This run uses the ASAP7 PDK with modified .lib files. The gates' delay, capacitance and power values were changed, so the results differ from those of the original ASAP7. The other PDK files (.lef, .gds, wire RC) are unchanged.

## src/rtl/dns_cache_resolver.sv

```systemverilog
// dns_cache_resolver: resolves a web address through ROOT/TLD/DOMAIN stages,
// each taking STAGE_LAT cycles, and caches {tag, tld, domain, web_ip} in a
// DEPTH-entry fully associative cache. The cache fills the lowest invalid entry
// first. When every entry is valid, it replaces the entry at a round-robin
// victim pointer.
// Optional feature: define DNS_CACHE_STATS_EN to add the hit_cnt/miss_cnt outputs.
module dns_cache_resolver #(
    parameter int ADDR_W    = 8,
    parameter int DEPTH     = 4,
    parameter int STAGE_LAT = 4,
    parameter int TIME_W    = 8
) (
    input  logic              clk,
    input  logic              rst,
    input  logic              client_req,
    input  logic [ADDR_W-1:0] web_addr,
    input  logic              flush,
    output logic              busy,
    output logic              client_res,
    output logic              ip_resolved,
    output logic              cache_hit,
    output logic [ADDR_W-1:0] tld_addr_out,
    output logic [ADDR_W-1:0] domain_ip_out,
    output logic [ADDR_W-1:0] web_ip_out,
    output logic [TIME_W-1:0] exec_time
`ifdef DNS_CACHE_STATS_EN
    ,
    output logic [15:0]       hit_cnt,
    output logic [15:0]       miss_cnt
`endif
);

    localparam int HALF  = ADDR_W / 2;
    localparam int IDX_W = (DEPTH > 1) ? $clog2(DEPTH) : 1;
    localparam int STG_W = $clog2(STAGE_LAT + 1);
    localparam logic [TIME_W+1:0] TIME_MAX = {2'b00, {TIME_W{1'b1}}};
    localparam logic [STG_W-1:0]  STG_LAST = STG_W'(STAGE_LAT - 1);

    typedef enum logic [2:0] {
        ST_IDLE,
        ST_CACHE,
        ST_ROOT,
        ST_TLD,
        ST_DOMAIN,
        ST_RESP
    } state_t;

    state_t            state_reg;
    logic [STG_W-1:0]  stage_cnt_reg;
    logic [ADDR_W-1:0] addr_reg;

    // Cache storage: valid bits and victim pointer are reset; payload arrays are not.
    logic [DEPTH-1:0]  valid_reg;
    logic [IDX_W-1:0]  victim_reg;
    logic [ADDR_W-1:0] tag_mem [DEPTH];
    logic [ADDR_W-1:0] tld_mem [DEPTH];
    logic [ADDR_W-1:0] dom_mem [DEPTH];
    logic [ADDR_W-1:0] ip_mem  [DEPTH];

    // Resolution arithmetic on the latched address.
    logic [ADDR_W-1:0] calc_tld;
    logic [ADDR_W-1:0] calc_dom;
    logic [ADDR_W-1:0] calc_ip;

    assign calc_tld = {addr_reg[HALF-1:0], addr_reg[ADDR_W-1:HALF]};
    assign calc_dom = calc_tld + addr_reg;
    assign calc_ip  = calc_dom ^ addr_reg;

    // Parallel tag compare against every valid entry.
    logic [DEPTH-1:0] match_vec;

    generate
        for (genvar gi = 0; gi < DEPTH; gi++) begin : g_match
            assign match_vec[gi] = valid_reg[gi] && (tag_mem[gi] == addr_reg);
        end
    endgenerate

    // A flush in the compare cycle wipes the cache first, so it forces a miss.
    logic lookup_hit;
    assign lookup_hit = (|match_vec) && !flush;

    // Priority encoders: matching entry for hits, lowest invalid entry for fills.
    logic [IDX_W-1:0] hit_idx;
    logic [IDX_W-1:0] free_idx;
    logic             any_free;

    always_comb begin
        hit_idx  = '0;
        free_idx = '0;
        for (int i = DEPTH - 1; i >= 0; i--) begin
            if (match_vec[i]) begin
                hit_idx = IDX_W'(i);
            end
            if (!valid_reg[i]) begin
                free_idx = IDX_W'(i);
            end
        end
    end

    assign any_free = ~&valid_reg;

    logic [IDX_W-1:0] fill_idx;
    logic             fill_en;

    assign fill_idx = any_free ? free_idx : victim_reg;
    // A miss is written back in RESP, unless a flush in the same cycle cancels it.
    assign fill_en  = (state_reg == ST_RESP) && !cache_hit && !flush;

    // Saturating elapsed-cycle increments. +2 also counts the RESP cycle.
    logic [TIME_W+1:0] time_sum1;
    logic [TIME_W+1:0] time_sum2;
    logic [TIME_W-1:0] time_plus1;
    logic [TIME_W-1:0] time_plus2;

    assign time_sum1  = {2'b00, exec_time} + (TIME_W+2)'(1);
    assign time_sum2  = {2'b00, exec_time} + (TIME_W+2)'(2);
    assign time_plus1 = (time_sum1 > TIME_MAX) ? {TIME_W{1'b1}} : time_sum1[TIME_W-1:0];
    assign time_plus2 = (time_sum2 > TIME_W'(0) && time_sum2 > TIME_MAX) ? {TIME_W{1'b1}}
                                                                         : time_sum2[TIME_W-1:0];

    logic stage_last;
    assign stage_last = (stage_cnt_reg == STG_LAST);

    assign busy = (state_reg != ST_IDLE);

    // Lookup FSM with registered result outputs.
    always_ff @(posedge clk or negedge rst) begin
        if (!rst) begin
            state_reg     <= ST_IDLE;
            stage_cnt_reg <= '0;
            addr_reg      <= '0;
            client_res    <= 1'b0;
            ip_resolved   <= 1'b0;
            cache_hit     <= 1'b0;
            tld_addr_out  <= '0;
            domain_ip_out <= '0;
            web_ip_out    <= '0;
            exec_time     <= '0;
        end else begin
            client_res <= 1'b0;
            case (state_reg)
                ST_IDLE: begin
                    if (client_req) begin
                        addr_reg    <= web_addr;
                        exec_time   <= '0;
                        ip_resolved <= 1'b0;
                        state_reg   <= ST_CACHE;
                    end
                end
                ST_CACHE: begin
                    stage_cnt_reg <= '0;
                    if (lookup_hit) begin
                        tld_addr_out  <= tld_mem[hit_idx];
                        domain_ip_out <= dom_mem[hit_idx];
                        web_ip_out    <= ip_mem[hit_idx];
                        cache_hit     <= 1'b1;
                        client_res    <= 1'b1;
                        ip_resolved   <= 1'b1;
                        exec_time     <= time_plus2;
                        state_reg     <= ST_RESP;
                    end else begin
                        exec_time <= time_plus1;
                        state_reg <= ST_ROOT;
                    end
                end
                ST_ROOT: begin
                    exec_time <= time_plus1;
                    if (stage_last) begin
                        stage_cnt_reg <= '0;
                        state_reg     <= ST_TLD;
                    end else begin
                        stage_cnt_reg <= stage_cnt_reg + STG_W'(1);
                    end
                end
                ST_TLD: begin
                    exec_time <= time_plus1;
                    if (stage_last) begin
                        stage_cnt_reg <= '0;
                        tld_addr_out  <= calc_tld;
                        state_reg     <= ST_DOMAIN;
                    end else begin
                        stage_cnt_reg <= stage_cnt_reg + STG_W'(1);
                    end
                end
                ST_DOMAIN: begin
                    if (stage_last) begin
                        stage_cnt_reg <= '0;
                        domain_ip_out <= calc_dom;
                        web_ip_out    <= calc_ip;
                        cache_hit     <= 1'b0;
                        client_res    <= 1'b1;
                        ip_resolved   <= 1'b1;
                        exec_time     <= time_plus2;
                        state_reg     <= ST_RESP;
                    end else begin
                        exec_time     <= time_plus1;
                        stage_cnt_reg <= stage_cnt_reg + STG_W'(1);
                    end
                end
                ST_RESP: begin
                    state_reg <= ST_IDLE;
                end
                default: begin
                    state_reg <= ST_IDLE;
                end
            endcase
        end
    end

    // Valid bits and the round-robin victim pointer. Flush has priority over a fill.
    always_ff @(posedge clk or negedge rst) begin
        if (!rst) begin
            valid_reg  <= '0;
            victim_reg <= '0;
        end else if (flush) begin
            valid_reg  <= '0;
            victim_reg <= '0;
        end else if (fill_en) begin
            valid_reg[fill_idx] <= 1'b1;
            if (!any_free) begin
                victim_reg <= victim_reg + IDX_W'(1);
            end
        end
    end

    // Cache payload write. The valid bit decides whether an entry is usable.
    always_ff @(posedge clk) begin
        if (fill_en) begin
            tag_mem[fill_idx] <= addr_reg;
            tld_mem[fill_idx] <= tld_addr_out;
            dom_mem[fill_idx] <= domain_ip_out;
            ip_mem[fill_idx]  <= web_ip_out;
        end
    end

`ifdef DNS_CACHE_STATS_EN
    // Saturating hit/miss statistics, cleared only by reset.
    always_ff @(posedge clk or negedge rst) begin
        if (!rst) begin
            hit_cnt  <= '0;
            miss_cnt <= '0;
        end else if (state_reg == ST_RESP) begin
            if (cache_hit) begin
                if (hit_cnt != 16'hFFFF) begin
                    hit_cnt <= hit_cnt + 16'd1;
                end
            end else begin
                if (miss_cnt != 16'hFFFF) begin
                    miss_cnt <= miss_cnt + 16'd1;
                end
            end
        end
    end
`endif

endmodule

```

## config.mk

```make
export PLATFORM = asap7
export DESIGN_NAME = dns_cache_resolver
export DESIGN_NICKNAME = d
export VERILOG_FILES = /design/src/rtl/dns_cache_resolver.sv
export SDC_FILE = /design/constraint.sdc
export NUM_CORES = 1
export LEC_CHECK = 0
export BUFFER_PORTS_ARGS = -buffer_cell BUFx3_ASAP7_75t_R
export CAP_MARGIN = 20
export CELL_PAD_IN_SITES_DETAIL_PLACEMENT = 1
export CELL_PAD_IN_SITES_GLOBAL_PLACEMENT = 2
export CORE_AREA = 0.8 0.8 18.5 18.7
export CORNER = TC
export CTS_BUF_LIST = BUFx8_ASAP7_75t_R BUFx16f_ASAP7_75t_R
export DETAILED_ROUTE_END_ITERATION = 12
export DIE_AREA = 0 0 19.3 19.5
export PLACE_DENSITY = 0.85
export SLEW_MARGIN = 20
export SYNTH_ARGS = -nofsm -noshare
export SYNTH_HDL_FRONTEND = slang
export SYNTH_SLANG_ARGS = --single-unit
export TC_NLDM_LIB_FILES = /design/modified/asap7sc7p5t_AO_RVT_TT_nldm_211120.lib /design/modified/asap7sc7p5t_INVBUF_RVT_TT_nldm_220122.lib /design/modified/asap7sc7p5t_OA_RVT_TT_nldm_211120.lib /design/modified/asap7sc7p5t_SIMPLE_RVT_TT_nldm_211120.lib /design/modified/asap7sc7p5t_SEQ_RVT_TT_nldm_220123.lib
```

## constraint.sdc

```tcl
# times in ps, capacitances in fF
create_clock -name clk -period 505 [get_ports clk]
set_input_delay 50.5 -clock clk [delete_from_list [all_inputs] [get_ports clk]]
set_output_delay 50.5 -clock clk [all_outputs]
set_load 0.5 [all_outputs]
```

## asap7_excerpts/config.mk

```make
# Excerpt of asap7/config.mk
# A value set with ?= is a default, which the design's own settings replace.
export DONT_USE_CELLS          = *x1p*_ASAP7* *xp*_ASAP7*
export DONT_USE_CELLS          += SDF* ICG*
export IO_PLACER_H             ?= M4
export IO_PLACER_V             ?= M5
export MIN_ROUTING_LAYER       ?= M2
export MIN_CLK_ROUTING_LAYER   ?= M4
export MAX_ROUTING_LAYER       ?= M7
```

## asap7_excerpts/tech.lef

```lef
# Excerpt of asap7/lef/asap7_tech_1x_201209.lef
LAYER M1
  TYPE ROUTING ;
  DIRECTION VERTICAL ;
  PITCH 0.036 ;
  WIDTH 0.018 ;
END M1
LAYER M2
  TYPE ROUTING ;
  DIRECTION HORIZONTAL ;
  WIDTH 0.018 ;
  PITCH 0.045 0.036 ;
END M2
LAYER M3
  TYPE ROUTING ;
  DIRECTION VERTICAL ;
  PITCH 0.036 ;
  WIDTH 0.018 ;
END M3
LAYER M4
  TYPE ROUTING ;
  DIRECTION HORIZONTAL ;
  PITCH 0.048 ;
  WIDTH 0.024 ;
END M4
LAYER M5
  TYPE ROUTING ;
  DIRECTION VERTICAL ;
  PITCH 0.048 ;
  WIDTH 0.024 ;
END M5
LAYER M6
  TYPE ROUTING ;
  DIRECTION HORIZONTAL ;
  PITCH 0.064 ;
  WIDTH 0.032 ;
END M6
LAYER M7
  TYPE ROUTING ;
  DIRECTION VERTICAL ;
  PITCH 0.064 ;
  WIDTH 0.032 ;
  TYPE ROUTING ;
  DIRECTION VERTICAL ;
END M7
# Excerpt of asap7/lef/asap7sc7p5t_28_R_1x_220121a.lef
SITE asap7sc7p5t
  CLASS CORE ;
  SIZE 0.054 BY 0.270 ;
END asap7sc7p5t
```

## asap7_excerpts/setRC.tcl

```tcl
# Excerpt of asap7/setRC.tcl
# Resistance in kohm and capacitance in fF, per um of wire. Final timing uses extracted values instead.
set_layer_rc -layer M2 -resistance 4.62311E-02 -capacitance 1.84542E-01
set_layer_rc -layer M3 -resistance 3.63251E-02 -capacitance 1.53955E-01
set_layer_rc -layer M4 -resistance 2.03083E-02 -capacitance 1.89434E-01
set_layer_rc -layer M5 -resistance 1.93005E-02 -capacitance 1.71593E-01
set_layer_rc -layer M6 -resistance 1.18619E-02 -capacitance 1.76146E-01
set_layer_rc -layer M7 -resistance 1.25311E-02 -capacitance 1.47030E-01
set_wire_rc -signal -resistance 3.23151E-02 -capacitance 1.73323E-01
set_wire_rc -clock -resistance 5.13971E-02 -capacitance 1.44549E-01
```

## asap7_excerpts/modified/cells.lib

```liberty
/* Modified .lib (not the original ASAP7 values) */
/* Excerpt of the modified library that the flow read. Cells: for some kinds of gate, the type with
   the most total area after synthesis of run 1. It also covers part of the worst setup path after
   layout of run 1. Delay tables are given for some arcs of that path, cut to the rows and columns
   near its slews and loads. Where several tables fit an arc's edges, the slowest sets its delay;
   tables that set no delay on this path are left out. Further tables are examples, with their first
   few index points only. All files have the units and conditions of the first. Other cells,
   attributes and tables are omitted. */
/* /design/modified/asap7sc7p5t_AO_RVT_TT_nldm_211120.lib (modified) */
library (asap7sc7p5t_AO_RVT_TT_nldm_211120) {
  delay_model : table_lookup;
  capacitive_load_unit (1,ff);
  leakage_power_unit : "1pW";
  time_unit : "1ps";
  voltage_unit : "1V";
  nom_voltage : 0.7;
  lu_table_template (delay_template_7x7_x1) {
    variable_1 : input_net_transition;
    variable_2 : total_output_net_capacitance;
  }
  cell (AO21x1_ASAP7_75t_R) {
    area : 0.08748;
    leakage_power () {
      value : 116.48;
    }
    pin (Y) {
      direction : output;
      function : "(A1 * A2) + (B)";
      max_capacitance : 46.08;
    }
    pin (A1) {
      direction : input;
      capacitance : 0.4337;
      rise_capacitance : 0.4337;
      fall_capacitance : 0.427034;
    }
    pin (A2) {
      direction : input;
      capacitance : 0.444616;
      rise_capacitance : 0.444616;
      fall_capacitance : 0.444296;
    }
    pin (B) {
      direction : input;
      capacitance : 0.445175;
      rise_capacitance : 0.440318;
      fall_capacitance : 0.445175;
    }
  }
  cell (AO32x1_ASAP7_75t_R) {
    area : 0.11664;
    pin (Y) {
      direction : output;
      function : "(A1 * A2 * A3) + (B1 * B2)";
      max_capacitance : 46.08;
      timing () {
        related_pin : "A3";
        timing_sense : positive_unate;
        timing_type : combinational;
        when : "(A1 * A2 * B1 * !B2)";
        cell_rise (delay_template_7x7_x1) {
          index_1 ("5, 10");
          index_2 ("0.72, 1.44");
          values ( \
            "12.2001, 14.1956", \
            "12.7388, 14.733" \
          );
        }
      }
    }
    pin (A1) {
      direction : input;
      capacitance : 0.391871;
      rise_capacitance : 0.388839;
      fall_capacitance : 0.391871;
    }
    pin (A2) {
      direction : input;
      capacitance : 0.32516;
      rise_capacitance : 0.32516;
      fall_capacitance : 0.322282;
    }
    pin (A3) {
      direction : input;
      capacitance : 0.362955;
      rise_capacitance : 0.362955;
      fall_capacitance : 0.35962;
    }
    pin (B1) {
      direction : input;
      capacitance : 0.34558;
      rise_capacitance : 0.34558;
      fall_capacitance : 0.345569;
    }
    pin (B2) {
      direction : input;
      capacitance : 0.312884;
      rise_capacitance : 0.312884;
      fall_capacitance : 0.30847;
    }
  }
}
/* /design/modified/asap7sc7p5t_INVBUF_RVT_TT_nldm_220122.lib (modified) */
library (asap7sc7p5t_INVBUF_RVT_TT_nldm_211120) {
  lu_table_template (delay_template_7x7_x1) {
    variable_1 : input_net_transition;
    variable_2 : total_output_net_capacitance;
  }
  cell (BUFx2_ASAP7_75t_R) {
    area : 0.0729;
    leakage_power () {
      value : 87.3126;
    }
    pin (Y) {
      direction : output;
      function : "A";
      max_capacitance : 92.16;
      timing () {
        related_pin : "A";
        timing_sense : positive_unate;
        timing_type : combinational;
        cell_rise (delay_template_7x7_x1) {
          index_1 ("5, 10");
          index_2 ("1.44, 2.88, 5.76");
          values ( \
            "12.1688, 14.5512, 18.8445", \
            "13.4461, 15.7785, 20.1504" \
          );
        }
      }
    }
    pin (A) {
      direction : input;
      capacitance : 0.432766;
      rise_capacitance : 0.432766;
      fall_capacitance : 0.432726;
    }
  }
  cell (INVx1_ASAP7_75t_R) {
    area : 0.04374;
    leakage_power () {
      value : 33.7648;
    }
    pin (Y) {
      direction : output;
      function : "!A";
      max_capacitance : 46.08;
    }
    pin (A) {
      direction : input;
      capacitance : 0.452547;
      rise_capacitance : 0.452547;
      fall_capacitance : 0.452342;
    }
  }
  cell (INVx2_ASAP7_75t_R) {
    area : 0.05832;
    pin (Y) {
      direction : output;
      function : "!A";
      max_capacitance : 92.16;
      timing () {
        related_pin : "A";
        timing_sense : negative_unate;
        timing_type : combinational;
        cell_rise (delay_template_7x7_x1) {
          index_1 ("10, 20, 40");
          index_2 ("2.88, 5.76, 11.52");
          values ( \
            "6.26494, 9.48685, 15.8882", \
            "8.29875, 11.6371, 17.9832", \
            "11.2468, 15.5743, 22.1761" \
          );
        }
      }
    }
    pin (A) {
      direction : input;
      capacitance : 0.870751;
      rise_capacitance : 0.870751;
      fall_capacitance : 0.869875;
    }
  }
}
/* /design/modified/asap7sc7p5t_OA_RVT_TT_nldm_211120.lib (modified) */
library (asap7sc7p5t_OA_RVT_TT_nldm_211120) {
  lu_table_template (delay_template_7x7_x1) {
    variable_1 : input_net_transition;
    variable_2 : total_output_net_capacitance;
  }
  power_lut_template (power_template_7x7_x1) {
    variable_1 : input_transition_time;
    variable_2 : total_output_net_capacitance;
  }
  cell (OA21x2_ASAP7_75t_R) {
    area : 0.10206;
    leakage_power () {
      value : 124.475;
    }
    pin (Y) {
      direction : output;
      function : "(A1 * B) + (A2 * B)";
      max_capacitance : 92.16;
      timing () {
        related_pin : "B";
        timing_sense : positive_unate;
        timing_type : combinational;
        when : "(A1 * !A2)";
        cell_rise (delay_template_7x7_x1) {
          index_1 ("20, 40");
          index_2 ("1.44, 2.88");
          values ( \
            "17.6627, 20.2317", \
            "20.5066, 23.1069" \
          );
        }
      }
      internal_power () {
        related_pin : "B";
        when : "(!A1 * A2)";
        rise_power (power_template_7x7_x1) {
          index_1 ("5, 10, 20");
          index_2 ("1.44, 2.88, 5.76");
          values ( \
            "0.178497, 0.187123, 0.195875", \
            "0.174692, 0.183058, 0.192033", \
            "0.170392, 0.174264, 0.184012" \
          );
        }
      }
    }
    pin (A1) {
      direction : input;
      capacitance : 0.488122;
      rise_capacitance : 0.481488;
      fall_capacitance : 0.488122;
    }
    pin (A2) {
      direction : input;
      capacitance : 0.514704;
      rise_capacitance : 0.513853;
      fall_capacitance : 0.514704;
    }
    pin (B) {
      direction : input;
      capacitance : 0.503936;
      rise_capacitance : 0.503936;
      fall_capacitance : 0.497298;
    }
  }
}
/* /design/modified/asap7sc7p5t_SIMPLE_RVT_TT_nldm_211120.lib (modified) */
library (asap7sc7p5t_SIMPLE_RVT_TT_nldm_211120) {
  lu_table_template (delay_template_7x7_x1) {
    variable_1 : input_net_transition;
    variable_2 : total_output_net_capacitance;
  }
  power_lut_template (power_template_7x7_x1) {
    variable_1 : input_transition_time;
    variable_2 : total_output_net_capacitance;
  }
  cell (AND2x2_ASAP7_75t_R) {
    area : 0.08748;
    leakage_power () {
      value : 194.722;
    }
    pin (Y) {
      direction : output;
      function : "(A * B)";
      max_capacitance : 92.16;
    }
    pin (A) {
      direction : input;
      capacitance : 0.372161;
      rise_capacitance : 0.372161;
      fall_capacitance : 0.361979;
    }
    pin (B) {
      direction : input;
      capacitance : 0.405268;
      rise_capacitance : 0.405039;
      fall_capacitance : 0.405268;
    }
  }
  cell (AND4x2_ASAP7_75t_R) {
    area : 0.11664;
    pin (Y) {
      direction : output;
      function : "(A * B * C * D)";
      max_capacitance : 92.16;
      timing () {
        related_pin : "C";
        timing_sense : positive_unate;
        timing_type : combinational;
        cell_fall (delay_template_7x7_x1) {
          index_1 ("10, 20");
          index_2 ("1.44, 2.88");
          values ( \
            "16.8757, 19.4303", \
            "20.0911, 22.631" \
          );
        }
      }
    }
    pin (A) {
      direction : input;
      capacitance : 0.457459;
      rise_capacitance : 0.456713;
      fall_capacitance : 0.457459;
    }
    pin (B) {
      direction : input;
      capacitance : 0.424389;
      rise_capacitance : 0.424389;
      fall_capacitance : 0.415971;
    }
    pin (C) {
      direction : input;
      capacitance : 0.422486;
      rise_capacitance : 0.422486;
      fall_capacitance : 0.413054;
    }
    pin (D) {
      direction : input;
      capacitance : 0.435678;
      rise_capacitance : 0.435678;
      fall_capacitance : 0.425909;
    }
  }
  cell (MAJx2_ASAP7_75t_R) {
    area : 0.13122;
    leakage_power () {
      value : 188.775;
    }
    pin (Y) {
      direction : output;
      function : "(A * B) + (A * C) + (B * C)";
      max_capacitance : 92.16;
      timing () {
        related_pin : "A";
        timing_sense : positive_unate;
        timing_type : combinational;
        cell_rise (delay_template_7x7_x1) {
          index_1 ("5, 10, 20");
          index_2 ("1.44, 2.88, 5.76");
          values ( \
            "15.2645, 17.9732, 22.5723", \
            "16.3036, 19.0069, 23.6057", \
            "18.5821, 21.2748, 25.8731" \
          );
        }
      }
    }
    pin (A) {
      direction : input;
      capacitance : 0.513951;
      rise_capacitance : 0.513638;
      fall_capacitance : 0.513951;
    }
    pin (B) {
      direction : input;
      capacitance : 0.969831;
      rise_capacitance : 0.962142;
      fall_capacitance : 0.969831;
    }
    pin (C) {
      direction : input;
      capacitance : 0.824749;
      rise_capacitance : 0.824749;
      fall_capacitance : 0.824033;
    }
  }
  cell (NAND2x1_ASAP7_75t_R) {
    area : 0.08748;
    leakage_power () {
      value : 74.8131;
    }
    pin (Y) {
      direction : output;
      function : "(!A) + (!B)";
      max_capacitance : 46.08;
      timing () {
        related_pin : "A";
        timing_sense : negative_unate;
        timing_type : combinational;
        cell_rise (delay_template_7x7_x1) {
          index_1 ("5, 10");
          index_2 ("0.72, 1.44");
          values ( \
            "9.33939, 12.0072", \
            "10.8833, 13.6386" \
          );
        }
      }
      internal_power () {
        related_pin : "B";
        rise_power (power_template_7x7_x1) {
          index_1 ("5, 10");
          index_2 ("0.72, 1.44, 2.88");
          values ( \
            "0.172567, 0.179431, 0.184991", \
            "0.165778, 0.171156, 0.177377" \
          );
        }
      }
    }
    pin (A) {
      direction : input;
      capacitance : 0.980281;
      rise_capacitance : 0.980281;
      fall_capacitance : 0.944431;
    }
    pin (B) {
      direction : input;
      capacitance : 0.980428;
      rise_capacitance : 0.978955;
      fall_capacitance : 0.980428;
    }
  }
  cell (NOR2x1_ASAP7_75t_R) {
    area : 0.08748;
    leakage_power () {
      value : 93.5516;
    }
    pin (Y) {
      direction : output;
      function : "(!A * !B)";
      max_capacitance : 46.08;
      timing () {
        related_pin : "A";
        timing_sense : negative_unate;
        timing_type : combinational;
        cell_rise (delay_template_7x7_x1) {
          index_1 ("5, 10, 20");
          index_2 ("0.72, 1.44, 2.88");
          values ( \
            "7.02708, 9.15136, 13.3362", \
            "8.16553, 10.3066, 14.5132", \
            "9.97305, 12.3555, 16.5847" \
          );
        }
      }
    }
    pin (A) {
      direction : input;
      capacitance : 1.08147;
      rise_capacitance : 1.04084;
      fall_capacitance : 1.08147;
    }
    pin (B) {
      direction : input;
      capacitance : 1.09855;
      rise_capacitance : 1.09855;
      fall_capacitance : 1.09589;
    }
  }
  cell (OR3x1_ASAP7_75t_R) {
    area : 0.08748;
    leakage_power () {
      value : 105.702;
    }
    pin (Y) {
      direction : output;
      function : "(A) + (B) + (C)";
      max_capacitance : 46.08;
    }
    pin (A) {
      direction : input;
      capacitance : 0.437717;
      rise_capacitance : 0.437717;
      fall_capacitance : 0.436165;
    }
    pin (B) {
      direction : input;
      capacitance : 0.409266;
      rise_capacitance : 0.40089;
      fall_capacitance : 0.409266;
    }
    pin (C) {
      direction : input;
      capacitance : 0.409478;
      rise_capacitance : 0.40032;
      fall_capacitance : 0.409478;
    }
  }
  cell (OR4x1_ASAP7_75t_R) {
    area : 0.10206;
    pin (Y) {
      direction : output;
      function : "(A) + (B) + (C) + (D)";
      max_capacitance : 46.08;
      timing () {
        related_pin : "C";
        timing_sense : positive_unate;
        timing_type : combinational;
        cell_fall (delay_template_7x7_x1) {
          index_1 ("5, 10");
          index_2 ("0.72, 1.44, 2.88");
          values ( \
            "27.3396, 30.4281, 35.4564", \
            "28.1368, 31.2305, 36.2517" \
          );
        }
      }
    }
    pin (A) {
      direction : input;
      capacitance : 0.441169;
      rise_capacitance : 0.441169;
      fall_capacitance : 0.438449;
    }
    pin (B) {
      direction : input;
      capacitance : 0.408373;
      rise_capacitance : 0.400395;
      fall_capacitance : 0.408373;
    }
    pin (C) {
      direction : input;
      capacitance : 0.405355;
      rise_capacitance : 0.397401;
      fall_capacitance : 0.405355;
    }
    pin (D) {
      direction : input;
      capacitance : 0.419752;
      rise_capacitance : 0.410546;
      fall_capacitance : 0.419752;
    }
  }
  cell (TIEHIx1_ASAP7_75t_R) {
    area : 0.04374;
    leakage_power () {
      value : 0.710235;
    }
    pin (H) {
      direction : output;
      function : "1";
    }
  }
  cell (XOR2x2_ASAP7_75t_R) {
    area : 0.16038;
    leakage_power () {
      value : 227.33;
    }
    pin (Y) {
      direction : output;
      function : "(A * !B) + (!A * B)";
      max_capacitance : 92.16;
      timing () {
        related_pin : "B";
        timing_sense : positive_unate;
        timing_type : combinational;
        when : "!A";
        cell_fall (delay_template_7x7_x1) {
          index_1 ("20, 40, 80");
          index_2 ("1.44, 2.88");
          values ( \
            "28.7858, 32.2243", \
            "33.4404, 36.8901", \
            "40.7248, 44.3637" \
          );
        }
      }
    }
    pin (A) {
      direction : input;
      capacitance : 0.801128;
      rise_capacitance : 0.730058;
      fall_capacitance : 0.801128;
    }
    pin (B) {
      direction : input;
      capacitance : 0.845667;
      rise_capacitance : 0.845667;
      fall_capacitance : 0.838973;
    }
  }
}
/* /design/modified/asap7sc7p5t_SEQ_RVT_TT_nldm_220123.lib (modified) */
library (asap7sc7p5t_SEQ_RVT_TT_nldm_220123) {
  lu_table_template (delay_template_7x7) {
    variable_1 : input_net_transition;
    variable_2 : total_output_net_capacitance;
  }
  power_lut_template (passive_power_template_7x1) {
    variable_1 : input_transition_time;
  }
  cell (DFFASRHQNx1_ASAP7_75t_R) {
    area : 0.37908;
    pin (QN) {
      direction : output;
      function : "IQN";
      max_capacitance : 46.08;
      timing () {
        related_pin : "CLK";
        timing_sense : non_unate;
        timing_type : rising_edge;
        cell_fall (delay_template_7x7) {
          index_1 ("5, 10, 20");
          index_2 ("5.76, 11.52, 23.04");
          values ( \
            "41.9356, 53.1752, 73.3392", \
            "42.8347, 54.0769, 74.2388", \
            "44.5836, 55.8267, 75.9892" \
          );
        }
      }
    }
    pin (CLK) {
      direction : input;
      capacitance : 0.379577;
      rise_capacitance : 0.379577;
      fall_capacitance : 0.378099;
    }
    pin (D) {
      direction : input;
      capacitance : 0.460577;
      rise_capacitance : 0.460577;
      fall_capacitance : 0.458179;
    }
    pin (RESETN) {
      direction : input;
      capacitance : 0.606628;
      rise_capacitance : 0.606628;
      fall_capacitance : 0.604606;
    }
    pin (SETN) {
      direction : input;
      capacitance : 0.885149;
      rise_capacitance : 0.883337;
      fall_capacitance : 0.885149;
    }
    ff (IQN,IQNN) {
      clear : "!SETN";
      clocked_on : "CLK";
      next_state : "!D";
      preset : "!RESETN";
    }
  }
  cell (DFFHQNx1_ASAP7_75t_R) {
    area : 0.2916;
    leakage_power () {
      value : 181.492;
    }
    pin (QN) {
      direction : output;
      function : "IQN";
      max_capacitance : 46.08;
    }
    pin (CLK) {
      direction : input;
      capacitance : 0.389284;
      rise_capacitance : 0.389063;
      fall_capacitance : 0.389284;
      internal_power () {
        when : "(!D * !QN)";
        fall_power (passive_power_template_7x1) {
          index_1 ("5, 10, 20");
          values ( \
            "0.786157, 0.781455, 0.773373" \
          );
        }
      }
    }
    pin (D) {
      direction : input;
      capacitance : 0.458234;
      rise_capacitance : 0.458234;
      fall_capacitance : 0.455679;
    }
    ff (IQN,IQNN) {
      clocked_on : "CLK";
      next_state : "!D";
    }
  }
}
```

(results with the modified .lib)
# Yosys cells after proc, flatten, opt, wreduce, memory -nomap -nowiden
# Memory sizes are Yosys's and may differ from the RTL's.
# Index checks and enable logic that the tools add are counted.
# totals
ff_bits	55
mem_bits_rw	128
n_memories	4
# classes
add_sub_neg	5
magnitude_cmp	5
eq_ne	15
n_mux	50
bitwise_logic	2
n_reduce_logical	31
# mem_list
name	words	word_bits	read_ports	rd_clocked_by_memory_dff	wr	line	text
dom_mem	4	8	1	0	1	57	logic [ADDR_W-1:0] dom_mem [DEPTH];
ip_mem	4	8	1	0	1	58	logic [ADDR_W-1:0] ip_mem [DEPTH];
tag_mem	4	8	4	0	1	55	logic [ADDR_W-1:0] tag_mem [DEPTH];
tld_mem	4	8	1	0	1	56	logic [ADDR_W-1:0] tld_mem [DEPTH];
# ops
operator	n
2-to-1 mux 8 bit	11
one-hot mux 8 bit (2 select lines)	3
equality test 8 bit	4
one-hot mux 8 bit (4 select lines)	1
2-to-1 mux 2 bit	12
greater-than comparator 9 x 8 -> 1 bit (second input constant)	2
2-to-1 mux 3 bit	6
one-hot mux 3 bit (5 select lines)	1
AND reduction 4 bit	3
inequality test 2 bit (second input constant)	5
nonzero test 2 bit	5
adder 8 x 1 -> 9 bit (second input constant)	1
adder 8 x 2 -> 9 bit (second input constant)	1
equality test 3 x 2 -> 1 bit (second input constant)	3
greater-than comparator 9 x 1 -> 1 bit (second input constant)	1
logical AND 1 bit	9
2-to-1 mux 1 bit	9
adder 8 bit	1
2-to-1 mux 4 bit	2
XOR 8 bit	1
equality test 3 bit (second input constant)	2
one-hot mux 3 bit (2 select lines)	1
AND reduction 2 bit	3
AND reduction 3 bit	2
16 further kinds	19

# Longest topological paths before layout
# Gate-level depths: netlist of run 1.
# logic_depth
ltp_word	12
ltp_mapped	12
depth_no_buf	9

# Worst setup path after synthesis of run 1
# OpenSTA, ideal clock, no wires.
# synth_timing
kind	flip-flop to flip-flop
startpoint	register addr_reg[7]
endpoint	register domain_ip_out[6]
t_arrival_ps	269.5
required_ps	501.4
setup_slack_ps	231.9
stages_incl_launch_ff	13
path_buffers	4
period_less_slack_ps	273.1
cell_sequence	DFFASRHQNx1 BUFx6f XOR2x1 OR4x1 OR3x1 AND4x2 OR3x1 BUFx6f OA21x2 BUFx6f OR3x1 OA211x2 BUFx6f
# synth_between
elab_chain_len	9
word_cells_on_any_way	21
# synth_rtl
item	line	text
start: declaration	50	logic [ADDR_W-1:0] addr_reg;
start signal: assignment	144	addr_reg <= web_addr;
equality test 8 bit	74	assign match_vec[gi] = valid_reg[gi] && (tag_mem[gi] == addr_reg);
logical AND 1 bit	74	
2-to-1 mux 2 bit (4 in a row)	91	if (match_vec[i]) begin
memory read (4 x 8 bit)	--	
2-to-1 mux 8 bit	152	if (lookup_hit) begin
one-hot mux 8 bit (2 select lines)	141	case (state_reg)
end signal: assignment	154	domain_ip_out <= dom_mem[hit_idx];
end signal: assignment	188	domain_ip_out <= calc_dom;
end: declaration	23	output logic [ADDR_W-1:0] domain_ip_out,
# Several ways; a longest one is shown, not always the timed one. The select of a mux whose other input is x is not followed.
# A chain may end at the register's enable or synchronous reset.

# Worst setup path after layout of run 1
# layout_timing
startpoint	register addr_reg[7]
endpoint	register domain_ip_out[2]
# Same word-level chain as after synthesis.

# Cells and area after synthesis of run 1, for the excerpt's cell types
# synth_cell_usage
lib_cell	n	area_um2
DFFHQNx1	128	37.325
DFFASRHQNx1	55	20.849
OA21x2	149	15.207
NAND2x1	149	13.035
AO21x1	73	6.386
XOR2x2	34	5.453
INVx1	103	4.505
OR3x1	51	4.461
BUFx2	60	4.374
AND2x2	37	3.237
NOR2x1	13	1.137
OR4x1	9	0.919
MAJx2	5	0.656
AO32x1	4	0.467
AND4x2	1	0.117
INVx2	1	0.058
TIEHIx1	1	0.044
other types (20)	162	19.975
total	1035	138.204

# Worst setup path after layout of run 1, arc by arc
# With extracted wires. A load is pins plus wire; the timer also models wire resistance, so a delay can differ from the table's value at that load.
# layout_path_start
kind	flip-flop to flip-flop
launch_clock_arrival_ps	51.4
# layout_arcs
lib_cell	arc	edges	wire_delay_in_ps	in_slew_ps	fanout	output_load_fF	arc_delay_ps	out_arrival_ps
DFFASRHQNx1	CLK -> QN	rise -> fall	0.0	8.9	11	9.44	49.2	100.6
XOR2x2	B -> Y	fall -> fall	1.4	44.6	1	0.49	32.0	133.9
OR4x1	C -> Y	fall -> fall	0.0	8.7	1	0.76	28.1	162.0
OR4x1	D -> Y	fall -> fall	0.1	10.8	4	2.40	35.1	197.3
AND4x2	C -> Y	fall -> fall	0.1	19.9	3	2.61	21.9	219.3
OR3x1	B -> Y	fall -> fall	0.4	11.7	18	15.54	59.6	279.2
OA21x2	B -> Y	fall -> fall	3.0	90.4	17	10.77	38.1	320.4
INVx2	A -> Y	fall -> rise	0.7	32.3	17	10.96	19.0	340.2
OA21x2	B -> Y	rise -> rise	1.8	31.8	1	0.41	17.5	359.4
AO32x1	A3 -> Y	rise -> rise	0.0	6.2	1	0.58	11.9	371.4
# layout_capture
t_arrival_ps	371.4
required_ps	544.3
setup_slack_ps	172.9

(results with the modified .lib)
==> flow_summary.json, run 1 <==
{
  "status": "completed",
  "synthDistinctLibCells": 37,
  "netlist_instances": 1035,
  "core_um2": 315,
  "routed_wl_um": 2970,
  "cts_hold_buf": 0,
  "vdd_ir_drop_max_mv": 3.88,
  "fin_crit_sh_pct": 65.8,
  "finalMaxSlewViolations": 0,
  "row_count": 66,
  "grt_util_all_layers_pct": 9.73,
  "m4_usage_pct": 1.75,
  "crit_arrival_ps": 371,
  "layout-drive-gt1-share_pct": 37.2,
  "grt_use_m3_pct": 19.7,
  "busiest_layer": "M2",
  "cp_max_fo": 18,
  "worst_pin_slew_ps": 243,
  "stdcell_area_um2": 150,
  "worstHoldStart": "flush",
  "ys_ff_latch": 183,
  "fp.dieH_um": 19.5,
  "report.final.hold_viol_count": 0,
  "rsz0062_at_grt": "no",
  "crit_path_top_delay_cell": "OR3x1",
  "viasPerCell": 7.48,
  "die_area_um2": 376,
  "fin_ws_ps": 173,
  "power_density_mw_per_mm2": 12500,
  "skew_ps": 6.27,
  "avgSynthCellArea_um2": 0.134,
  "drt_iter0_markers": 216,
  "cp-startpoint": "addr_reg[7]",
  "syn2layout_area_growth_pct": 8.77,
  "period_needed_ps": 332,
  "root_buffer": "BUFx8",
  "path_class": "flip-flop to flip-flop",
  "overflow": 0,
  "grt_max_degree": 65,
  "firstDrtPassIters": 4,
  "n_antenna_cell": 0,
  "grt_pass1_vias": 8565,
  "synthArstFlopShare_pct": 30.1,
  "synth_area_um2": 138,
  "path_cells": "XOR2x2 > OR4x1 > OR4x1 > AND4x2 > OR3x1 > OA21x2 > INVx2 > OA21x2 > AO32x1",
  "setup_viol": 0,
  "cts-resized-gates": 0,
  "slowest_delay_ps": 60,
  "route.detailed.drc": 0,
  "rrSetupSlack_ps": 173,
  "start_util_pct": 43.9,
  "antenna_left": 0,
  "max_freq_ghz": 3.01,
  "cap_violations": 0,
  "nets": 1092,
  "cp.required_ps": 544,
  "io_pins": 48,
  "final_cell_mix": "NAND2x1, OA21x2, DFFHQNx1, INVx1, AO21x1",
  "hold_path.class": "primary input to flip-flop",
  "dpl.hpwl_um": 1920,
  "clock_sinks": 183,
  "cts.path.max_buffers": 2,
  "pre_cts_ws_ps": 179,
  "worstSetupEndpointType": "flip-flop",
  "die_x_um": 19.3,
  "globalplace.congestion": 0.556,
  "grt_use_m2_pct": 24.0,
  "cts_setup_buffers": 0,
  "cp-start-kind": "flip-flop",
  "p_leak_nw": 104,
  "io_buffers": 47,
  "clkLatencyLatePin_ps": 52,
  "r2r_start": "addr_reg[7]",
  "seq_area_frac_synth_pct": 42.1,
  "clk_pin_slew_ps": 9,
  "wl_per_cell_um": 2.43,
  "slew_headroom_pct": 24.2,
  "cts_made_buffers": 17,
  "setup_tns_ps": 0,
  "place_area_um2": 142,
  "synth_ff_type": "DFFHQNx1",
  "grt_pass1_wl_um": 4570,
  "h-tree-depth": 4,
  "cts_tree": "done",
  "num_vias": 9160,
  "yosysWarnings": 1
}
[layout make-up]
| class | count | area (um^2) |
|---|---|---|
| Fill cell | 2039 | 164 |
| Multi-Input combinational cell | 664 | 68.2 |
| Sequential cell | 183 | 58.2 |
| Clock buffer | 17 | 5.31 |
| Timing Repair Buffer | 54 | 4.84 |
| Inverter | 104 | 4.56 |
| Tap cell | 132 | 3.85 |
| Clock inverter | 15 | 2.99 |
| Tie cell | 55 | 2.41 |
[worst paths after layout]
| kind | cells past startpoint | endpoint |
|---|---|---|
| min in group asynchronous | 1 | addr_reg[1] |
| worst min-delay path | 2 | valid_reg[0] |
| worst min register to register | 1 | tag_mem[2][7] |
| worst max register to register | 9 | domain_ip_out[2] |
| worst max-delay path | 9 | domain_ip_out[2] |
| max in group asynchronous | 1 | web_ip_out[4] |
[power breakdown]
| part | leakage [nW] | internal, W | switching, W |
|---|---|---|---|
| registers | 29.8 | 0.000759 | 0.0000788 |
| logic | 67.3 | 0.000398 | 0.000284 |
| clock network | 6.71 | 0.000194 | 0.000169 |
[through the flow]
stage	utilization, %	std cells	hold WS, ps	total power, W
CTS	47.8	1224	7.21	0.00189
floorplan	-	1089	24.9	0.00145
global route	47.8	1224	7.82	0.00194
detailed placement	45.1	1192	27.3	0.00153
finish	47.8	1224	10.4	0.00188
global placement	45.1	1192	26.8	0.00153
[Yosys cell counts (2+ instances only)]
cell / n / share of area (%)
NAND2x1: 149 / 9.4
OA21x2: 149 / 11
DFFHQNx1: 128 / 27
INVx1: 103 / 3.3
AO21x1: 73 / 4.6
BUFx2: 60 / 3.2
OA211x2: 59 / 5.0
DFFASRHQNx1: 55 / 15
OR3x1: 51 / 3.2
AND2x2: 37 / 2.3
XOR2x2: 34 / 3.9
XNOR2x2: 15 / 1.7
BUFx6f: 14 / 1.5
NOR2x1: 13 / 0.82
AND3x1: 11 / 0.70
OR2x2: 11 / 0.70
AOI21x1: 10 / 0.84
OR4x1: 9 / 0.66
BUFx3: 8 / 0.51
OA33x2: 8 / 0.84
OAI21x1: 8 / 0.68
MAJx2: 5 / 0.47
AO32x1: 4 / 0.34
AO22x1: 3 / 0.28
NOR3x1: 3 / 0.35
AOI22x1: 2 / 0.21
OAI22x1: 2 / 0.21
XOR2x1: 2 / 0.25
[layer usage]
layer  routed length, um  up-vias
M7                     0        -
M6                     0        0
M5                    42        0
M4                   166       49
M3                  1470      356
M2                  1290     5283
M1                     -     3472
[critical path, delay by kind of cell, from the launching register on]
family                    cells  cell delay (ps)
and+or+nand+nor               4              145
xor gates and xnor gates      1               32
DFF                           1               49
AOI/OAI and AO/OA             3               68
buffers and inverters         1               19
[cell families (layout without fill, tap and decap cells)]
group | Yosys count | in the layout | share of synthesized area [%]
compound gates | 320 | 320 | 24.3
simple gates | 287 | 287 | 18.5
buf+inv | 187 | 190 | 8.53
flops | 183 | 183 | 42.1
xor+xnor | 51 | 51 | 5.94
fa+ha+maj | 6 | 6 | 0.622
other cells | 1 | 55 | 0.0316
Note: power is estimated with default switching activity, not from simulation.
==> inputs of run 2 (changes only) <==
--- a/config.mk
+++ b/config.mk
@@ -5,16 +5,17 @@
 export SDC_FILE = /design/constraint.sdc
 export NUM_CORES = 1
 export LEC_CHECK = 0
+export ABC_AREA = 1
 export BUFFER_PORTS_ARGS = -buffer_cell BUFx3_ASAP7_75t_R
 export CAP_MARGIN = 20
 export CELL_PAD_IN_SITES_DETAIL_PLACEMENT = 1
 export CELL_PAD_IN_SITES_GLOBAL_PLACEMENT = 2
-export CORE_AREA = 0.8 0.8 18.5 18.7
+export CORE_AREA = 0.8 0.8 20.2 20.4
 export CORNER = TC
 export CTS_BUF_LIST = BUFx8_ASAP7_75t_R BUFx16f_ASAP7_75t_R
 export DETAILED_ROUTE_END_ITERATION = 12
-export DIE_AREA = 0 0 19.3 19.5
-export PLACE_DENSITY = 0.85
+export DIE_AREA = 0 0 21 21.2
+export PLACE_DENSITY = 0.79
 export SLEW_MARGIN = 20
 export SYNTH_ARGS = -nofsm -noshare
 export SYNTH_HDL_FRONTEND = slang
==> constraint.sdc (replaced) <==
# times in ps, capacitances in fF
create_clock -name clk -period 343 [get_ports clk]
set_input_delay 34.3 -clock clk [delete_from_list [all_inputs] [get_ports clk]]
set_output_delay 34.3 -clock clk [all_outputs]
set_load 0.5 [all_outputs]
(results with the modified .lib)
==> run 2 against run 1 <==
Worst hold slack worse by 2.7 ps. Utilization decreased by 4.2 points. Global-route usage is 0.75 points lower. Critical path depth grew 4. Highest routed layer unchanged. Combinational power increased by 86%. Final area grew 9.2%. Critical path type unchanged. Clock skew down 1.5 ps. Critical endpoint is now web_ip_out[5]. Area after synthesis increased by 9.5%.
==> flow_summary.json, run 2 <==
{
  "status": "completed",
  "dpl.hpwl_um": 2180,
  "routed_wl_um": 3180,
  "io_buffers": 47,
  "setup_tns_ps": 0,
  "final_cell_mix": "INVx1, NOR2x1, AO21x1, DFFHQNx1, AOI21x1",
  "power_density_mw_per_mm2": 19600,
  "p_leak_nw": 114,
  "skew_ps": 4.75,
  "rsz0062_at_grt": "no",
  "synthArstFlopShare_pct": 30.1,
  "n_antenna_cell": 0,
  "cts.path.max_buffers": 2,
  "fin_crit_sh_pct": 81.4,
  "drt_iter0_markers": 163,
  "pre_cts_ws_ps": 69.0,
  "cts_made_buffers": 17,
  "syn2layout_area_growth_pct": 8.49,
  "synthTopCellsByArea": "DFFHQNx1, DFFASRHQNx1, NOR2x1",
  "overflow": 0,
  "report.final.hold_viol_count": 0,
  "synth_compound_area_share_pct": 31.4,
  "yosysWarnings": 1,
  "cts_tree": "done",
  "fin_ws_ps": 63.9,
  "cp-start-kind": "flip-flop",
  "grt_pass1_wl_um": 5040,
  "synthDistinctLibCells": 35,
  "globalplace.congestion": 0.540,
  "viasPerCell": 6.95,
  "period_needed_ps": 279,
  "io_pins": 48,
  "grt_max_degree": 56,
  "nets": 1284,
  "slew_headroom_pct": 53.3,
  "row_count": 72,
  "synth_area_um2": 151,
  "worst_pin_slew_ps": 149,
  "clock_sinks": 183,
  "whs_ps": 7.71,
  "yosys-top-cells-count": "INVx1, NOR2x1, AO21x1",
  "max_freq_ghz": 3.58,
  "crit_arrival_ps": 318,
  "synth-xor-area-share_pct": 1.82,
  "firstDrtPassIters": 3,
  "vdd_ir_drop_max_mv": 5.48,
  "hold_path.class": "primary input to flip-flop",
  "die_area_um2": 445,
  "cts_setup_buffers": 0,
  "avgSynthCellArea_um2": 0.126,
  "yosys.area.top_type": "DFFHQNx1",
  "start_util_pct": 40.2,
  "synth.most_common_cell": "INVx1",
  "final_common_cell": "INVx1",
  "synth_top_area_share_pct": 24.7,
  "root_buffer": "BUFx8",
  "grt_util_all_layers_pct": 8.98,
  "setup_viol": 0,
  "path_class": "flip-flop to flip-flop",
  "antenna_left": 0,
  "seq_area_frac_synth_pct": 38.4,
  "clkLatencyLatePin_ps": 52,
  "synth_simple_gate_area_share_pct": 17.5,
  "nFillCells": 2440,
  "cp.required_ps": 382,
  "grt_pass1_vias": 9626,
  "clk_pin_slew_ps": 10,
  "layout-drive-gt1-share_pct": 12.7,
  "h-tree-depth": 4,
  "synthAdderAreaFrac_pct": 0.135,
  "wl_per_cell_um": 2.23,
  "ys_ff_latch": 183,
  "num_vias": 9914,
  "place_area_um2": 157,
  "cap_violations": 0,
  "synth_ff_type": "DFFHQNx1",
  "worstSetupEndpointType": "flip-flop",
  "stdcell_area_um2": 164,
  "netlist_instances": 1202,
  "cp_max_fo": 16,
  "finalMaxSlewViolations": 0,
  "route.detailed.drc": 0,
  "die_x_um": 21,
  "fp.dieH_um": 21.2,
  "synth_comb_area_leader": "compound AO/OA/AOI/OAI gates",
  "core_um2": 377
}
## run 2: area by class of cell
| class | instances | area, um^2 | area share (%) |
|---|---|---|---|
| clock buffers | 21 | 6.30 | 3.84 |
| clock inverters | 10 | 0.685 | 0.417 |
| inverters | 205 | 9.04 | 5.51 |
| multi-input cells | 739 | 77.0 | 46.9 |
| flip-flops and latches | 183 | 58.2 | 35.4 |
| well taps | 144 | 4.20 | 2.56 |
| tie cells | 55 | 2.41 | 1.47 |
| repair buffers | 70 | 6.40 | 3.90 |
## run 2: worst max-delay path, cell delays in order (launching register included)
cell         delay, ps
DFFASRHQNx1         59
INVx1               21
NOR2x1              10
AOI211x1             6
INVx1                4
AOI211x1            14
AOI22x1             10
AOI21x1             15
INVx2                9
NOR2x2              29
NOR2x2              33
INVx3               22
NOR2x1              11
AOI21x1              6
## run 2: layer usage
| layer | vias up | track usage, % | wire, um |
|---|---|---|---|
| M7 | - | 0 | 0 |
| M4 | 44 | 1.84 | 133 |
| M3 | 278 | 17.8 | 1540 |
| M6 | 0 | 0 | 0 |
| M5 | 0 | 1.86 | 46 |
| M1 | 3947 | - | - |
| M2 | 5645 | 22.4 | 1460 |
## run 2: worst paths after layout
check | start | to | slack, ps | depth (start not counted)
setup reg to reg | addr_reg[0] | web_ip_out[5] | 64 | 13
setup / recovery | addr_reg[0] | web_ip_out[5] | 64 | 13
max in group asynchronous | rst | addr_reg[4] | 295 | 1
hold reg to reg | exec_time[3] | exec_time[3] | 27 | 1
min in group asynchronous | rst | web_ip_out[5] | 9 | 1
hold / removal | web_addr[7] | addr_reg[7] | 8 | 3
## run 2: timing repair
action                                 in CTS  in global routing
setup endpoints to repair                   0                  0
endpoints found under the hold margin       9                  0
hold buffers                                9                  0
gates resized for setup                     0                  0
## run 2: power breakdown
part           leakage, nW  internal, W  switching (W)  total [W]
combinational         77.9     0.000597       0.000673    0.00127
clock                 6.81     0.000317       0.000225   0.000542
sequential            29.2      0.00121       0.000188    0.00140
## run 2: cells by family after synthesis
| kind of cell | count (synthesis) |
|---|---|
| other cells | 1 |
| xor+xnor | 17 |
| fa+ha+maj | 1 |
| flops | 183 |
| buf+inv | 279 |
| simple gates | 293 |
| compound gates | 428 |
## run 2: stage by stage
step / utilization (%) / cells / total power, W
after global routing: 43.6 / 1427 / 0.00335
after detailed placement: 41.5 / 1387 / 0.00270
after CTS: 43.6 / 1427 / 0.00324
after global placement: 41.5 / 1387 / 0.00268
after floorplan: - / 1256 / 0.00252
final: 43.6 / 1427 / 0.00321
==> inputs of run 3 (changes only) <==
==> constraint.sdc (replaced) <==
# times in ps, capacitances in fF
create_clock -name clk -period 270 [get_ports clk]
set_input_delay 27 -clock clk [delete_from_list [all_inputs] [get_ports clk]]
set_output_delay 27 -clock clk [all_outputs]
set_load 0.5 [all_outputs]
(results with the modified .lib)
==> run 3 against run 2 <==
Final cell count increased by 2.0%. Non-clock buffer count is 27 higher. Critical path depth shrank 2. Worst hold slack lost 0.54 ps. Clock power increased by 24%. Final area up 1.3%. Sequential share of layout area is 0.45 points lower. Clock skew grew 1.5 ps. Routed wire length up 1.0%. Via count rose by 2.7%. Critical endpoint is now web_ip_out[0]. Largest power group unchanged. Highest routed layer unchanged.
==> flow_summary.json, run 3 (synthesis gave the netlist of run 2 again) <==
{
  "pwr-share-clk_pct": 16.4,
  "wl_m4_um": 150,
  "dp.cells": 1405,
  "worst_pin_slew_ps": 132,
  "clkLatencyLatePin_ps": 53,
  "n_antenna_cell": 0,
  "grt_max_degree": 56,
  "firstDrtPassIters": 2,
  "crit_path_top_delay_cell": "DFFASRHQNx1",
  "cp-endpoint": "web_ip_out[0]",
  "p_leak_nw": 116,
  "final_cell_mix": "INVx1, NOR2x1, AO21x1, DFFHQNx1, AOI21x1",
  "route.detailed.drc": 0,
  "path_class": "flip-flop to flip-flop",
  "nets": 1311,
  "worstSetupEndpointType": "flip-flop",
  "cap_violations": 0,
  "m3_length_um": 1570,
  "setup_tns_ps": 0,
  "fp.dieH_um": 21.2,
  "grt_pass1_vias": 9576,
  "h-tree-depth": 4,
  "ff_latch_area_um2": 58.2,
  "setup_viol": 0,
  "status": "completed",
  "slowest_delay_ps": 57,
  "skew_ps": 6.22,
  "pwr-share-seq_pct": 42.4,
  "dpl.hpwl_um": 2230,
  "period_needed_ps": 238,
  "cts_tree": "done",
  "rrSetupSlack_ps": 32,
  "core_um2": 377,
  "p_int_w": 0.00271,
  "clock_sinks": 183,
  "drt_iter0_markers": 182,
  "cts_setup_buffers": 0,
  "vdd_ir_drop_max_mv": 7.79,
  "routed_wl_um": 3210,
  "io_pins": 48,
  "die_area_um2": 445,
  "netSwitchingPower_w": 0.00140,
  "antenna_left": 0,
  "globalplace.congestion": 0.557,
  "cp_max_fo": 52,
  "final_common_cell": "INVx1",
  "finalMaxSlewViolations": 0,
  "r2r_start": "addr_reg[1]",
  "rsz0062_at_grt": "no",
  "layout-drive-gt1-share_pct": 14.6,
  "cts_made_buffers": 17,
  "syn2layout_area_growth_pct": 9.88,
  "cts.path.max_buffers": 2,
  "crit_arrival_ps": 276,
  "multi_input_area_um2": 77.0,
  "viasPerCell": 7.00,
  "stdcell_count": 1455,
  "start_util_pct": 40.2,
  "grt_util_all_layers_pct": 9.02,
  "comb_power_share_pct": 41.2,
  "die_x_um": 21,
  "num_vias": 10200,
  "clk_pin_slew_ps": 9,
  "cp.required_ps": 308,
  "power_density_mw_per_mm2": 24700,
  "swShare_pct": 34.0,
  "max_freq_ghz": 4.20,
  "path_cells": "NAND2x1 > AOI21x1 > INVx1 > NOR3x1 > AND2x2 > OAI21x1 > BUFx6f > AOI21x1 > OAI21x1 > AOI21x1 > OAI21x1",
  "root_buffer": "BUFx8",
  "r2r-end": "web_ip_out[0]",
  "fin_crit_sh_pct": 88.2,
  "wl_per_cell_um": 2.21,
  "slew_headroom_pct": 58.9,
  "io_buffers": 47,
  "nFillCells": 2427,
  "overflow": 0,
  "wl_m2_um": 1440,
  "row_count": 72,
  "hold_path.class": "primary input to flip-flop",
  "report.final.hold_viol_count": 0,
  "r2r_cells": 11,
  "grt_pass1_wl_um": 5050,
  "cp-start-kind": "flip-flop",
  "cp-startpoint": "addr_reg[1]"
}
[run 3: cell count changes in the layout (fill, tap and decap cells not counted), moves of 2 or more]
cell and delta:
BUFx3 +17, BUFx16f -2, BUFx2 +9, BUFx8 +2
INVx4 +2, INVx2 -2
[run 3: cell type report]
cell class / count / area share, %
clock buffer: 21 / 3.61
inverter: 205 / 5.44
timing repair buffer: 97 / 5.22
tap: 144 / 2.52
clock inverter: 11 / 0.482
sequential: 183 / 35.0
tie: 55 / 1.45
multi-input combinational: 739 / 46.3
[run 3: metrics by stage]
| stage | hold WS [ps] | setup WS [ps] | util [%] | area (um^2) | power, W |
|---|---|---|---|---|---|
| finish | 7.17 | 31.9 | 44.1 | 166 | 0.00410 |
| global route | 5.59 | 22.9 | 44.1 | 166 | 0.00427 |
| CTS | 4.13 | 40.6 | 44.1 | 166 | 0.00414 |
| detailed placement | 29.1 | 44.6 | 42.0 | 158 | 0.00346 |
| global placement | 27.3 | 45.7 | 42.0 | 158 | 0.00344 |
| floorplan | 16.0 | 73.0 | - | 154 | 0.00320 |
[run 3: routing by layer]
metal	GRT usage [%]	vias to the layer above	part of all wire [%]
M1	-	4000	-
M2	22.3	5828	45
M3	18.0	300	49
M4	1.62	52	4.7
M5	2.06	0	1.5
M6	0	0	0
M7	0	-	0
[run 3: worst max-delay path: cells and delay by family, from the launching register on]
kind / cells / cell delay [ps]
compound gates: 6 / 52
buf+inv: 2 / 27
flops: 1 / 57
simple gates: 3 / 58
[run 3: timing repair]
| item | in CTS | in global routing |
|---|---|---|
| hold buffers | 18 | 0 |
| gates resized for setup | 0 | 0 |
| endpoints found under the hold margin | 13 | 0 |
[run 3: how the worst min path moves through the flow]
stage	start	end	slack (ps)	cells past startpoint
5_1_grt	flush	victim_reg[0]	6	4
6_report	flush	victim_reg[0]	7	4
3_3_place_gp	exec_time[3]	exec_time[3]	27	1
2_1_floorplan	rst	addr_reg[0]	16	0
3_5_place_dp	exec_time[3]	exec_time[3]	29	1
4_1_cts	flush	victim_reg[0]	4	4
[run 3: power groups by stage]
| stage | Sequential (W) | Combinational [W] | Clock (W) |
|---|---|---|---|
| 6_report | 0.00174 | 0.00169 | 0.000674 |
| 3_3_place_gp | 0.00176 | 0.00168 | 0 |
| 4_1_cts | 0.00175 | 0.00171 | 0.000683 |
| 2_1_floorplan | 0.00167 | 0.00153 | 0 |
| 3_5_place_dp | 0.00176 | 0.00170 | 0 |
| 5_1_grt | 0.00176 | 0.00180 | 0.000708 |
